**src/rtl/reg_scoreboard_pkg.sv**
```systemverilog
// rv_sb_pkg: shared widths and types for the register scoreboard
package rv_sb_pkg;
  localparam int SB_NUM_REGS = 32;
  localparam int SB_CNT_W = 2;
  localparam int AW = $clog2(SB_NUM_REGS);
  localparam int MAX_CNT = 2 ** SB_CNT_W - 1;
  typedef logic [SB_CNT_W-1:0] sb_cnt_t;
  typedef logic [AW-1:0] reg_addr_t;
endpackage

```
**src/rtl/reg_scoreboard_if.sv**
```systemverilog
// reg_scoreboard_if: decode-side allocate/release/query bundle of the register scoreboard
interface reg_scoreboard_if
  import rv_sb_pkg::*;
#(
  parameter int NUM_WB = 2,
  parameter int NUM_RS = 3,
  parameter int ADDR_W = AW
);
  logic alloc_valid;
  logic [ADDR_W-1:0] alloc_rd;
  logic alloc_ready;
  logic [NUM_WB-1:0] wb_valid;
  logic [NUM_WB-1:0][ADDR_W-1:0] wb_rd;
  logic kill_valid;
  logic [ADDR_W-1:0] kill_rd;
  logic flush;
  logic [NUM_RS-1:0][ADDR_W-1:0] rs_addr;
  logic [NUM_RS-1:0] rs_busy;
  logic alloc_waw;
  logic any_busy;
  logic err_underflow;
  logic err_overflow;
  modport master (
    output alloc_valid, alloc_rd, wb_valid, wb_rd, kill_valid, kill_rd, flush, rs_addr,
    input alloc_ready, rs_busy, alloc_waw, any_busy, err_underflow, err_overflow
  );
  modport slave (
    input alloc_valid, alloc_rd, wb_valid, wb_rd, kill_valid, kill_rd, flush, rs_addr,
    output alloc_ready, rs_busy, alloc_waw, any_busy, err_underflow, err_overflow
  );
endinterface

```
**src/rtl/reg_scoreboard_sb_cnt_cell.sv**
```systemverilog
// sb_cnt_cell: one saturating in-flight write counter with underflow detection
module sb_cnt_cell
  import rv_sb_pkg::*;
#(
  parameter int CNT_W = SB_CNT_W,
  parameter int DW = 2
) (
  input  logic clk,
  input  logic reset_n,
  input  logic inc,
  input  logic [DW-1:0] dec,
  input  logic flush,
  output logic [CNT_W-1:0] cnt,
  output logic nonzero,
  output logic underflow
);
  localparam int W = CNT_W + DW + 1;
  logic [W-1:0] up;
  assign up = W'(cnt) + W'(inc);
  assign underflow = up < W'(dec);
  assign nonzero = |cnt;
  // net count update; a release past zero clamps to zero, flush wins over everything
  always_ff @(posedge clk or negedge reset_n)
    if (!reset_n) cnt <= '0;
    else cnt <= (flush || underflow) ? '0 : CNT_W'(up - W'(dec));
endmodule

```
**src/rtl/reg_scoreboard.sv**
```systemverilog
// reg_scoreboard: per-register in-flight write counters answering RAW/WAW hazard queries
module reg_scoreboard
  import rv_sb_pkg::*;
#(
  parameter int NUM_REGS = SB_NUM_REGS,
  parameter int NUM_WB = 2,
  parameter int NUM_RS = 3,
  parameter int CNT_W = SB_CNT_W,
  parameter int ZERO_HARDWIRED = 1,
  parameter int WB_BYPASS = 1
) (
  input logic clk,
  input logic reset_n,
  reg_scoreboard_if.slave sb
);
  localparam int ADDR_W = $clog2(NUM_REGS);
  localparam int DW = $clog2(NUM_WB + 2);
  logic [CNT_W-1:0] cnt [NUM_REGS];
  logic [NUM_REGS-1:0] nonzero, fwd_busy, uflow;
  logic rd_zero, alloc_fire;
  assign rd_zero = ZERO_HARDWIRED != 0 && sb.alloc_rd == '0;
  assign sb.alloc_ready = rd_zero || cnt[sb.alloc_rd] != {CNT_W{1'b1}};
  assign alloc_fire = sb.alloc_valid && sb.alloc_ready;
  assign sb.alloc_waw = nonzero[sb.alloc_rd];
  assign sb.any_busy = |nonzero;
  for (genvar r = 0; r < NUM_REGS; r++) begin : g_reg
    if (ZERO_HARDWIRED != 0 && r == 0) begin : g_zero
      assign cnt[r] = '0;
      assign nonzero[r] = 1'b0;
      assign fwd_busy[r] = 1'b0;
      assign uflow[r] = 1'b0;
    end else begin : g_cell
      logic [DW-1:0] dec;
      // count every release (writeback ports plus kill) that targets this register
      always_comb begin
        dec = DW'(sb.kill_valid && sb.kill_rd == ADDR_W'(r));
        for (int p = 0; p < NUM_WB; p++) dec = dec + DW'(sb.wb_valid[p] && sb.wb_rd[p] == ADDR_W'(r));
      end
      sb_cnt_cell #(.CNT_W(CNT_W), .DW(DW)) u_cell (
        .clk(clk),
        .reset_n(reset_n),
        .inc(alloc_fire && sb.alloc_rd == ADDR_W'(r)),
        .dec(dec),
        .flush(sb.flush),
        .cnt(cnt[r]),
        .nonzero(nonzero[r]),
        .underflow(uflow[r])
      );
      assign fwd_busy[r] = (CNT_W + DW)'(cnt[r]) > (CNT_W + DW)'(dec);
    end
  end
  // source queries, optionally seeing this cycle's releases as already retired
  always_comb begin
    sb.rs_busy = '0;
    for (int k = 0; k < NUM_RS; k++)
      sb.rs_busy[k] = WB_BYPASS != 0 ? fwd_busy[sb.rs_addr[k]] : nonzero[sb.rs_addr[k]];
  end
  // sticky error flags; a flush cycle discards releases and allocations so raises nothing
  always_ff @(posedge clk or negedge reset_n)
    if (!reset_n) begin
      sb.err_underflow <= 1'b0;
      sb.err_overflow <= 1'b0;
    end else begin
      sb.err_underflow <= sb.err_underflow || (|uflow && !sb.flush);
      sb.err_overflow <= sb.err_overflow || (sb.alloc_valid && !sb.alloc_ready && !sb.flush);
    end
endmodule

```
**src/flat_wrapper.sv**
```systemverilog
// flat-port wrapper written by rule: the top's interface ports become plain ports
module reg_scoreboard_flat import rv_sb_pkg::*;
#(
  parameter int NUM_REGS = SB_NUM_REGS,
  parameter int NUM_WB = 2,
  parameter int NUM_RS = 3,
  parameter int CNT_W = SB_CNT_W,
  parameter int ZERO_HARDWIRED = 1,
  parameter int WB_BYPASS = 1
)
  (clk, reset_n, sb_alloc_valid, sb_alloc_rd, sb_wb_valid, sb_wb_rd, sb_kill_valid, sb_kill_rd, sb_flush, sb_rs_addr, sb_alloc_ready, sb_rs_busy, sb_alloc_waw, sb_any_busy, sb_err_underflow, sb_err_overflow);
  reg_scoreboard_if #(.NUM_WB(NUM_WB), .NUM_RS(NUM_RS), .ADDR_W(AW)) sb_i ();
  input logic clk;
  input logic reset_n;
  input wire logic [$bits(sb_i.alloc_valid)-1:0] sb_alloc_valid;
  input wire logic [$bits(sb_i.alloc_rd)-1:0] sb_alloc_rd;
  input wire logic [$bits(sb_i.wb_valid)-1:0] sb_wb_valid;
  input wire logic [$bits(sb_i.wb_rd)-1:0] sb_wb_rd;
  input wire logic [$bits(sb_i.kill_valid)-1:0] sb_kill_valid;
  input wire logic [$bits(sb_i.kill_rd)-1:0] sb_kill_rd;
  input wire logic [$bits(sb_i.flush)-1:0] sb_flush;
  input wire logic [$bits(sb_i.rs_addr)-1:0] sb_rs_addr;
  output wire logic [$bits(sb_i.alloc_ready)-1:0] sb_alloc_ready;
  output wire logic [$bits(sb_i.rs_busy)-1:0] sb_rs_busy;
  output wire logic [$bits(sb_i.alloc_waw)-1:0] sb_alloc_waw;
  output wire logic [$bits(sb_i.any_busy)-1:0] sb_any_busy;
  output wire logic [$bits(sb_i.err_underflow)-1:0] sb_err_underflow;
  output wire logic [$bits(sb_i.err_overflow)-1:0] sb_err_overflow;
  assign sb_i.alloc_valid = sb_alloc_valid;
  assign sb_i.alloc_rd = sb_alloc_rd;
  assign sb_i.wb_valid = sb_wb_valid;
  assign sb_i.wb_rd = sb_wb_rd;
  assign sb_i.kill_valid = sb_kill_valid;
  assign sb_i.kill_rd = sb_kill_rd;
  assign sb_i.flush = sb_flush;
  assign sb_i.rs_addr = sb_rs_addr;
  assign sb_alloc_ready = sb_i.alloc_ready;
  assign sb_rs_busy = sb_i.rs_busy;
  assign sb_alloc_waw = sb_i.alloc_waw;
  assign sb_any_busy = sb_i.any_busy;
  assign sb_err_underflow = sb_i.err_underflow;
  assign sb_err_overflow = sb_i.err_overflow;
  reg_scoreboard #(.NUM_REGS(NUM_REGS), .NUM_WB(NUM_WB), .NUM_RS(NUM_RS), .CNT_W(CNT_W), .ZERO_HARDWIRED(ZERO_HARDWIRED), .WB_BYPASS(WB_BYPASS)) u_core (.clk(clk), .reset_n(reset_n), .sb(sb_i));
endmodule
```
**config.mk**
```make
export PLATFORM = asap7
export DESIGN_NAME = reg_scoreboard_flat
export DESIGN_NICKNAME = d
export VERILOG_FILES = /design/src/rtl/reg_scoreboard_pkg.sv /design/src/rtl/reg_scoreboard_if.sv /design/src/rtl/reg_scoreboard_sb_cnt_cell.sv /design/src/rtl/reg_scoreboard.sv /design/src/flat_wrapper.sv
export SDC_FILE = /design/constraint.sdc
export NUM_CORES = 1
export LEC_CHECK = 0
export ABC_AREA = 0
export BUFFER_PORTS_ARGS = -buffer_cell BUFx2_ASAP7_75t_R
export CORE_MARGIN = 1
export CORE_UTILIZATION = 66
export CORNER = BC
export DETAILED_ROUTE_END_ITERATION = 8
export GPL_TIMING_DRIVEN = 0
export PLACE_DENSITY = 0.86
export SETUP_SLACK_MARGIN = 30.0
export SYNTH_ARGS = -nofsm -noshare
export SYNTH_HDL_FRONTEND = slang
export SYNTH_HIERARCHICAL = 1
export SYNTH_MINIMUM_KEEP_SIZE = 0
export SYNTH_SLANG_ARGS = --single-unit
```
**constraint.sdc**
```tcl
# times in ps, capacitances in fF
create_clock -name clk -period 1080 [get_ports clk]
set_clock_uncertainty 15 [all_clocks]
set_input_delay 108 -clock clk [delete_from_list [all_inputs] [get_ports clk]]
set_output_delay 108 -clock clk [all_outputs]
set_load 5 [all_outputs]
```
==> summary.md, run 1 <==
| Metric | Value |
|---|---|
| Non-Filler Instances | 1,713 |
| PD cells | 1680 mW/mm^2 |
| # hold bufs at CTS | 0 |
| Number of buffers and inverters on the critical path | 5 |
| Fmax | 1.63 GHz |
| DR WL/cell | 2.41 microns |
| Final min period | 614 ps |
| Setup WS pre-CTS | 472 ps |
| Leak pwr | 115 nW |
| M3 wire len | 2080 microns |
| Worst hold slack | 24.2 ps |
| Vias/cell | 8.09 |
| Share of cells above drive strength 1 | 26.7% |
| Fin util | 71.3% |
| Req. time, crit path | 957 ps |
| Final HPWL DP | 3370 microns |
| Vias in the first global route | 12.3k |
| Clock Path Buffers | 2 |
| Clock Sink Count | 64 |
| Filler Cell Count | 1,333 |
| Worst path cell trace | BUFx2, INVx1, AND2x2, AND3x1, INVx1, OR3x1, FAx1, INVx1, AO21x1, AND3x1, OR4x1, OA21x2, AND4x1, OA22x2, BUFx2 |
| Seq/Total Area, Yosys | 15.1% |
| Final hold vios | 0 |
| CP max stage cell | FAx1 |
| Grt total ovfl | 0 |
| Count of cells resized by post-cts repair | 0 |
| Worst-Skew Late Latency | 49 ps |
| Synth Instances | 1,512 |
| DRT Wirelength | 4120 microns |
| Worst Hold Class | reg2reg |
| Final instance area | 171 sq um |
| Avg Inst Size Synth | 0.106 sq um |
| Worst slew margin | 24.6% |
| R2R setup slack | 596 ps |
| IO buf count | 39 |
| CTS tree | done |
| Max Cap Viol | 0 |
| Final Max Slew Viols | 0 |
| WL M2 | 1190 microns |
| Placer Congestion | 0.671 |
| Startpoint Class | primary input |
| Clk slew on worst S/H paths | 17 ps |
| Worst Path Arrival | 491 ps |
| Detail Route Antenna Nets | 0 |
| Syn. warnings | 64 |
| P&R area growth vs syn | 6.05% |
| Final worst slack | 466 ps |
| DIE WIDTH | 17.6 microns |
| Power, Total | 287 uW |
| Synthesized area | 161 sq um |
| Max VDD drop | 814 uV |
| Slew @ Worst Pin | 241 ps |
| Die Span Y | 17.6 microns |
| Placeable Area | 239 sq um |
| Setup bufs post-CTS | 0 |
| H-tree levels | 3 |
| Placed cell areas | 169 sq um |
| Pin count of the biggest net entering global routing | 65 |
| # setup viols final | 0 |
| TritonRoute pass-1 iters | 4 |
| Hold path depth | 1 |
| Critical path peak fanout | 6 |
| Crit Path Category | in2out |
| CP top delay family | simple AND/OR/NAND/NOR gates |
| N_diodes | 0 |
| Initial drt markers | 399 |
| DR DRC count | 0 |
| Number of cells on the critical path | 15 |
| Rows | 57 |
| Ys async rst share | 100% |
| RSZ-0062 raised after global routing | false |
| Layout Nets | 1,698 |
| Root buffer cell | BUFx4 |
| Part of the cycle the worst path needs | 56.8% |
| Ys flop type | DFFASRHQNx1 |
| Synthesized flop and latch total | 64 |
| Slowest stage delay, CP | 100 ps |
| Status | complete, no violations |
| First-pass GRT wire length | 6280 microns |
| Top Ports | 50 |
| Most numerous cell on the critical path | INVx1 |
| Gr usage total | 16.2% |
| Die area | 310 sq um |
| Reg2Reg Depth | 19 |
| Setup TNS | 0 ps |
| Netlist cell types | 41 |
| Vias | 13.9k |
| Initial Util | 67.3% |
| Placed Cells | 1,697 |
| Number of CTS-inserted buffers | 9 |
| M4 WL | 702 microns |
| Kind of end point of the critical path | primary output |
==> report_power, final <==
part           switching [mW]  internal [mW]
Clock                  0.0352         0.0511
Combinational          0.0751         0.0599
Sequential            0.00770         0.0581
Total                   0.118          0.169
==> path summary, 6_finish.rpt <==
kind / from / endpoint
hold reg to reg: u_core/sb.err_overflow / u_core/sb.err_overflow
min in group asynchronous: reset_n / u_core/g_reg[22].g_cell.u_cell/cnt[0]
max in group asynchronous: reset_n / u_core/g_reg[1].g_cell.u_cell/cnt[0]
setup reg to reg: u_core/g_reg[8].g_cell.u_cell/cnt[1] / u_core/sb.err_underflow
setup / recovery: sb_kill_rd[2] / sb_rs_busy[1]
hold / removal: u_core/sb.err_overflow / u_core/sb.err_overflow
==> cell usage after synthesis, types with 17 or more instances <==
| library cell | instances | area, sq um |
|---|---|---|
| AO21x1 | 37 | 3.24 |
| AND3x2 | 31 | 3.16 |
| OR4x1 | 25 | 2.55 |
| INVx1 | 320 | 14.0 |
| AND3x1 | 115 | 10.1 |
| NOR2x1 | 59 | 5.16 |
| XOR2x2 | 31 | 4.97 |
| TIEHIx1 | 32 | 1.40 |
| OR5x1 | 17 | 1.98 |
| DFFASRHQNx1 | 64 | 24.3 |
| MAJx2 | 22 | 2.89 |
| OR3x1 | 58 | 5.07 |
| AO22x1 | 38 | 4.99 |
| BUFx2 | 25 | 1.82 |
| FAx1 | 62 | 12.7 |
| OA211x2 | 77 | 8.98 |
| AND2x2 | 82 | 7.17 |
| AOI21x1 | 67 | 7.81 |
| OA21x2 | 42 | 4.29 |
| AOI22x1 | 31 | 4.52 |
| NAND2x1 | 182 | 15.9 |
| XNOR2x2 | 31 | 4.97 |
==> cells by family after synthesis <==
family	count (synthesis)	share of synthesized area (%)
AOI/OAI and AO/OA	328	24.6
xor gates and xnor gates	62	6.18
adders and majority gates	84	9.65
buffers and inverters	352	10.5
DFF	64	15.1
other	32	0.869
and+or+nand+nor	590	33.1
==> metal layers <==
layer / vias to the layer above / global-route usage, % / share of wire [%]
M1: 5012 / - / -
M2: 7388 / 35.7 / 29
M3: 1279 / 34.0 / 50
M4: 166 / 4.97 / 17
M5: 8 / 4.03 / 3.6
M6: 0 / 0 / 0.097
M7: - / 0 / 0
==> flip-flops by register name (all words and copies together), names as in the netlist <==
name / cells
u_core/sb.err_underflow: 1
u_core/sb.err_overflow: 1
u_core/g.g_cell.u_cell/cnt: 62
==> cell type report <==
class,count,area (sq um),share of cell area [%]
Multi-Input combinational cell,1064,119,69.4
Sequential cell,64,24.3,14.2
Inverter,320,14.0,8.20
Tap cell,114,3.32,1.95
Timing Repair Buffer,39,2.84,1.67
Buffer,32,2.84,1.67
Tie cell,64,2.80,1.64
Clock buffer,16,2.17,1.27
==> cells in the final DEF (no fill, tap or decap), types with 2 or more instances in the layout <==
| master | instances |
|---|---|
| AND3x2 | 31 |
| AOI22x1 | 31 |
| BUFx12f | 2 |
| OR5x1 | 17 |
| BUFx4 | 9 |
| NAND2x1 | 182 |
| OR2x2 | 5 |
| XNOR2x2 | 31 |
| INVx1 | 320 |
| TIEHIx1 | 64 |
| NOR2x1 | 59 |
| FAx1 | 62 |
| BUFx2 | 66 |
| BUFx3 | 4 |
| AND2x2 | 82 |
| OR4x1 | 25 |
| XOR2x2 | 31 |
| AND4x1 | 11 |
| AOI21x1 | 67 |
| OA22x2 | 8 |
| AO21x1 | 37 |
| OA211x2 | 77 |
| BUFx12 | 4 |
| AO22x1 | 38 |
| OAI21x1 | 5 |
| AO222x2 | 2 |
| AND5x1 | 2 |
| OAI22x1 | 2 |
| OA21x2 | 42 |
| NOR3x1 | 2 |
| AND3x1 | 115 |
| AO221x1 | 9 |
| AO31x2 | 5 |
| MAJx2 | 22 |
| OR3x1 | 58 |
| DFFASRHQNx1 | 64 |
(Power assumes the default switching activity.)
==> inputs of run 2 (changes only) <==
--- a/config.mk
+++ b/config.mk
@@ -5,14 +5,14 @@
 export SDC_FILE = /design/constraint.sdc
 export NUM_CORES = 1
 export LEC_CHECK = 0
-export ABC_AREA = 0
+export ABC_AREA = 1
 export BUFFER_PORTS_ARGS = -buffer_cell BUFx2_ASAP7_75t_R
 export CORE_MARGIN = 1
-export CORE_UTILIZATION = 66
+export CORE_UTILIZATION = 64
 export CORNER = BC
 export DETAILED_ROUTE_END_ITERATION = 8
 export GPL_TIMING_DRIVEN = 0
-export PLACE_DENSITY = 0.86
+export PLACE_DENSITY = 0.84
 export SETUP_SLACK_MARGIN = 30.0
 export SYNTH_ARGS = -nofsm -noshare
 export SYNTH_HDL_FRONTEND = slang
==> constraint.sdc (replaced) <==
# times in ps, capacitances in fF
create_clock -name clk -period 585 [get_ports clk]
set_clock_uncertainty 15 [all_clocks]
set_input_delay 58.5 -clock clk [delete_from_list [all_inputs] [get_ports clk]]
set_output_delay 58.5 -clock clk [all_outputs]
set_load 5 [all_outputs]
==> summary.md, run 2 <==
| Metric | Value |
|---|---|
| Part of the cycle the worst path needs | 79.1% |
| Vias | 12.4k |
| Ys flop type | DFFASRHQNx1 |
| Global routing usage on M3 | 32.3% |
| Initial Util | 64.7% |
| Layout Nets | 1,573 |
| RSZ-0062 raised after global routing | false |
| Registers with the most flip-flops | u_core/g.g_cell.u_cell/cnt: 62 flops, u_core/sb.err_overflow: 1 flops, u_core/sb.err_underflow: 1 flops |
| Most frequent cell after synthesis | NAND2x1 |
| Grt total ovfl | 0 |
| M4 usage in global routing | 3.54% |
| Hold path start | sb_alloc_valid |
| Status | complete, no violations |
| Final min period | 463 ps |
| DIE WIDTH | 18.1 microns |
| Detail Route Antenna Nets | 0 |
| Max Cap Viol | 0 |
| Avg Inst Size Synth | 0.119 sq um |
| Placed Cells | 1,576 |
| Syn. warnings | 64 |
| Commonest non-fill, non-tap cell in the layout | NAND2x1 |
| Setup TNS | 0 ps |
| Slew @ Worst Pin | 243 ps |
| Crit Path Category | in2out |
| Non-Filler Instances | 1,591 |
| Worst Hold Class | in2reg |
| Yosys top cell by area | DFFASRHQNx1 |
| Share of cells above drive strength 1 | 22.1% |
| Most frequent cells in the layout | NAND2x1, INVx1, AOI21x1 |
| Setup bufs post-CTS | 0 |
| Fmax | 2.16 GHz |
| Req. time, crit path | 511 ps |
| Gr usage total | 14.8% |
| Clock Path Buffers | 2 |
| Root buffer cell | BUFx4 |
| Pin count of the biggest net entering global routing | 65 |
| Top cell type's share of synthesized area | 14.7% |
| # hold bufs at CTS | 0 |
| Final hold vios | 0 |
| Worst-Skew Late Latency | 49 ps |
| Vias/cell | 7.79 |
| Clk slew on worst S/H paths | 18 ps |
| Critical path peak fanout | 10 |
| Ys async rst share | 100% |
| Final instance area | 176 sq um |
| Max FFs per register | 62 |
| DR DRC count | 0 |
| Reg2Reg Depth | 18 |
| PD cells | 3040 mW/mm^2 |
| Worst slew margin | 24.1% |
| Die Span Y | 18.1 microns |
| Kind of end point of the critical path | primary output |
| Most frequent cells after synthesis | NAND2x1, INVx1, AOI21x1 |
| Final Max Slew Viols | 0 |
| Netlist cell types | 34 |
| Leak pwr | 107 nW |
| H-tree levels | 3 |
| # setup viols final | 0 |
| First-pass GRT wire length | 5980 microns |
| Fin util | 68.7% |
| Largest cells by area after synthesis | DFFASRHQNx1, NAND2x1, NOR3x1 |
| Gr busiest metal | M2 |
| Initial drt markers | 312 |
| Crit. Startpoint | sb_kill_valid |
| DRT Wirelength | 3960 microns |
| Placed cell areas | 174 sq um |
| N_diodes | 0 |
| Clock Sink Count | 64 |
| P&R area growth vs syn | 6.30% |
| Final HPWL DP | 3310 microns |
| Die area | 326 sq um |
| Worst Path Arrival | 389 ps |
| IO buf count | 41 |
| Top Ports | 50 |
| Rows | 59 |
| Number of CTS-inserted buffers | 9 |
| Count of cells resized by post-cts repair | 0 |
| Placer Congestion | 0.657 |
| Synthesized flop and latch total | 64 |
| GR Layer Usage M2 | 32.7% |
| Synth Instances | 1,383 |
| TritonRoute pass-1 iters | 4 |
| Worst hold slack | 23.2 ps |
| Max VDD drop | 1270 uV |
| Worst r2r dst | u_core/sb.err_underflow |
| R2R setup slack | 164 ps |
| Register bank with the most flops | u_core/g.g_cell.u_cell/cnt |
| Startpoint Class | primary input |
| Critical R2R Launch | u_core/g_reg[16].g_cell.u_cell/cnt[1] |
| Synthesized area | 165 sq um |
| DR WL/cell | 2.49 microns |
| Vias in the first global route | 11.2k |
| Setup crit end | sb_rs_busy[2] |
| CTS tree | done |
| Placeable Area | 255 sq um |
| Seq/Total Area, Yosys | 14.7% |
run 2: cell types whose count changed after synthesis, moves of 58 or more:
cell	delta
AND3x1	-103
OA211x2	-77
OR3x1	-58
INVx1	-181
OAI21x1	+78
NOR3x1	+93
NAND2x1	+94
run 2: routing by layer:
layer	share of wire, %	wire (microns)
M7	0.025	1
M6	0	0
M5	3.2	125
M4	15	602
M3	52	2080
M2	29	1150
run 2: worst min-delay path by stage:
stage / endpoint / cells past startpoint / slack (ps)
after floorplan: u_core/sb.err_underflow / 1 / 21
after global placement: u_core/sb.err_overflow / 1 / 22
after detailed placement: u_core/sb.err_overflow / 1 / 24
after CTS: u_core/sb.err_overflow / 4 / 21
after global routing: u_core/sb.err_overflow / 4 / 21
final: u_core/sb.err_overflow / 4 / 23
run 2: cells by family (layout without fill, tap and decap cells):
family	after synthesis	after routing	share of synthesized area, %
AND/OR/NAND/NOR	629	629	40.1
buffers and inverters	246	304	9.20
AO/OA/AOI/OAI	225	225	15.7
adder cells (fa/ha/maj)	94	94	10.2
XOR/XNOR	93	93	9.30
flip-flops	64	64	14.7
other	32	64	0.847
run 2: final cells by class:
class                   count  area [sq um]
multi-input cells        1041           124
fillers                  1359          79.9
flip-flops and latches     64          24.3
inverters                 203          10.4
plain buffers              43          4.78
repair buffers             43          3.63
well taps                 118          3.44
tie cells                  64          2.80
clock buffers              14          1.85
clock inverters             1        0.0875
run 2: stage by stage:
step | setup slack, ps | power, mW
3_3_place_gp | 129 | 0.383
3_5_place_dp | 126 | 0.387
6_report | 122 | 0.535
4_1_cts | 126 | 0.532
2_1_floorplan | 185 | 0.339
5_1_grt | 109 | 0.547
run 2: critical path, cell delays in order:
cell	delay [ps]
BUFx2	11
INVx1	6
NOR2x1	11
INVx1	14
BUFx2	24
OR5x1	38
FAx1	83
INVx1	19
NAND2x1	8
MAJx2	23
NAND2x1	9
AND3x1	21
NOR2x1	9
NOR2x1	11
NOR2x1	10
NOR2x1	9
BUFx2	19
run 2: power breakdown:
group / switching [mW] / total [mW] / internal, mW
clock network: 0.0679 / 0.148 / 0.0797
logic: 0.159 / 0.262 / 0.102
registers: 0.0174 / 0.125 / 0.108
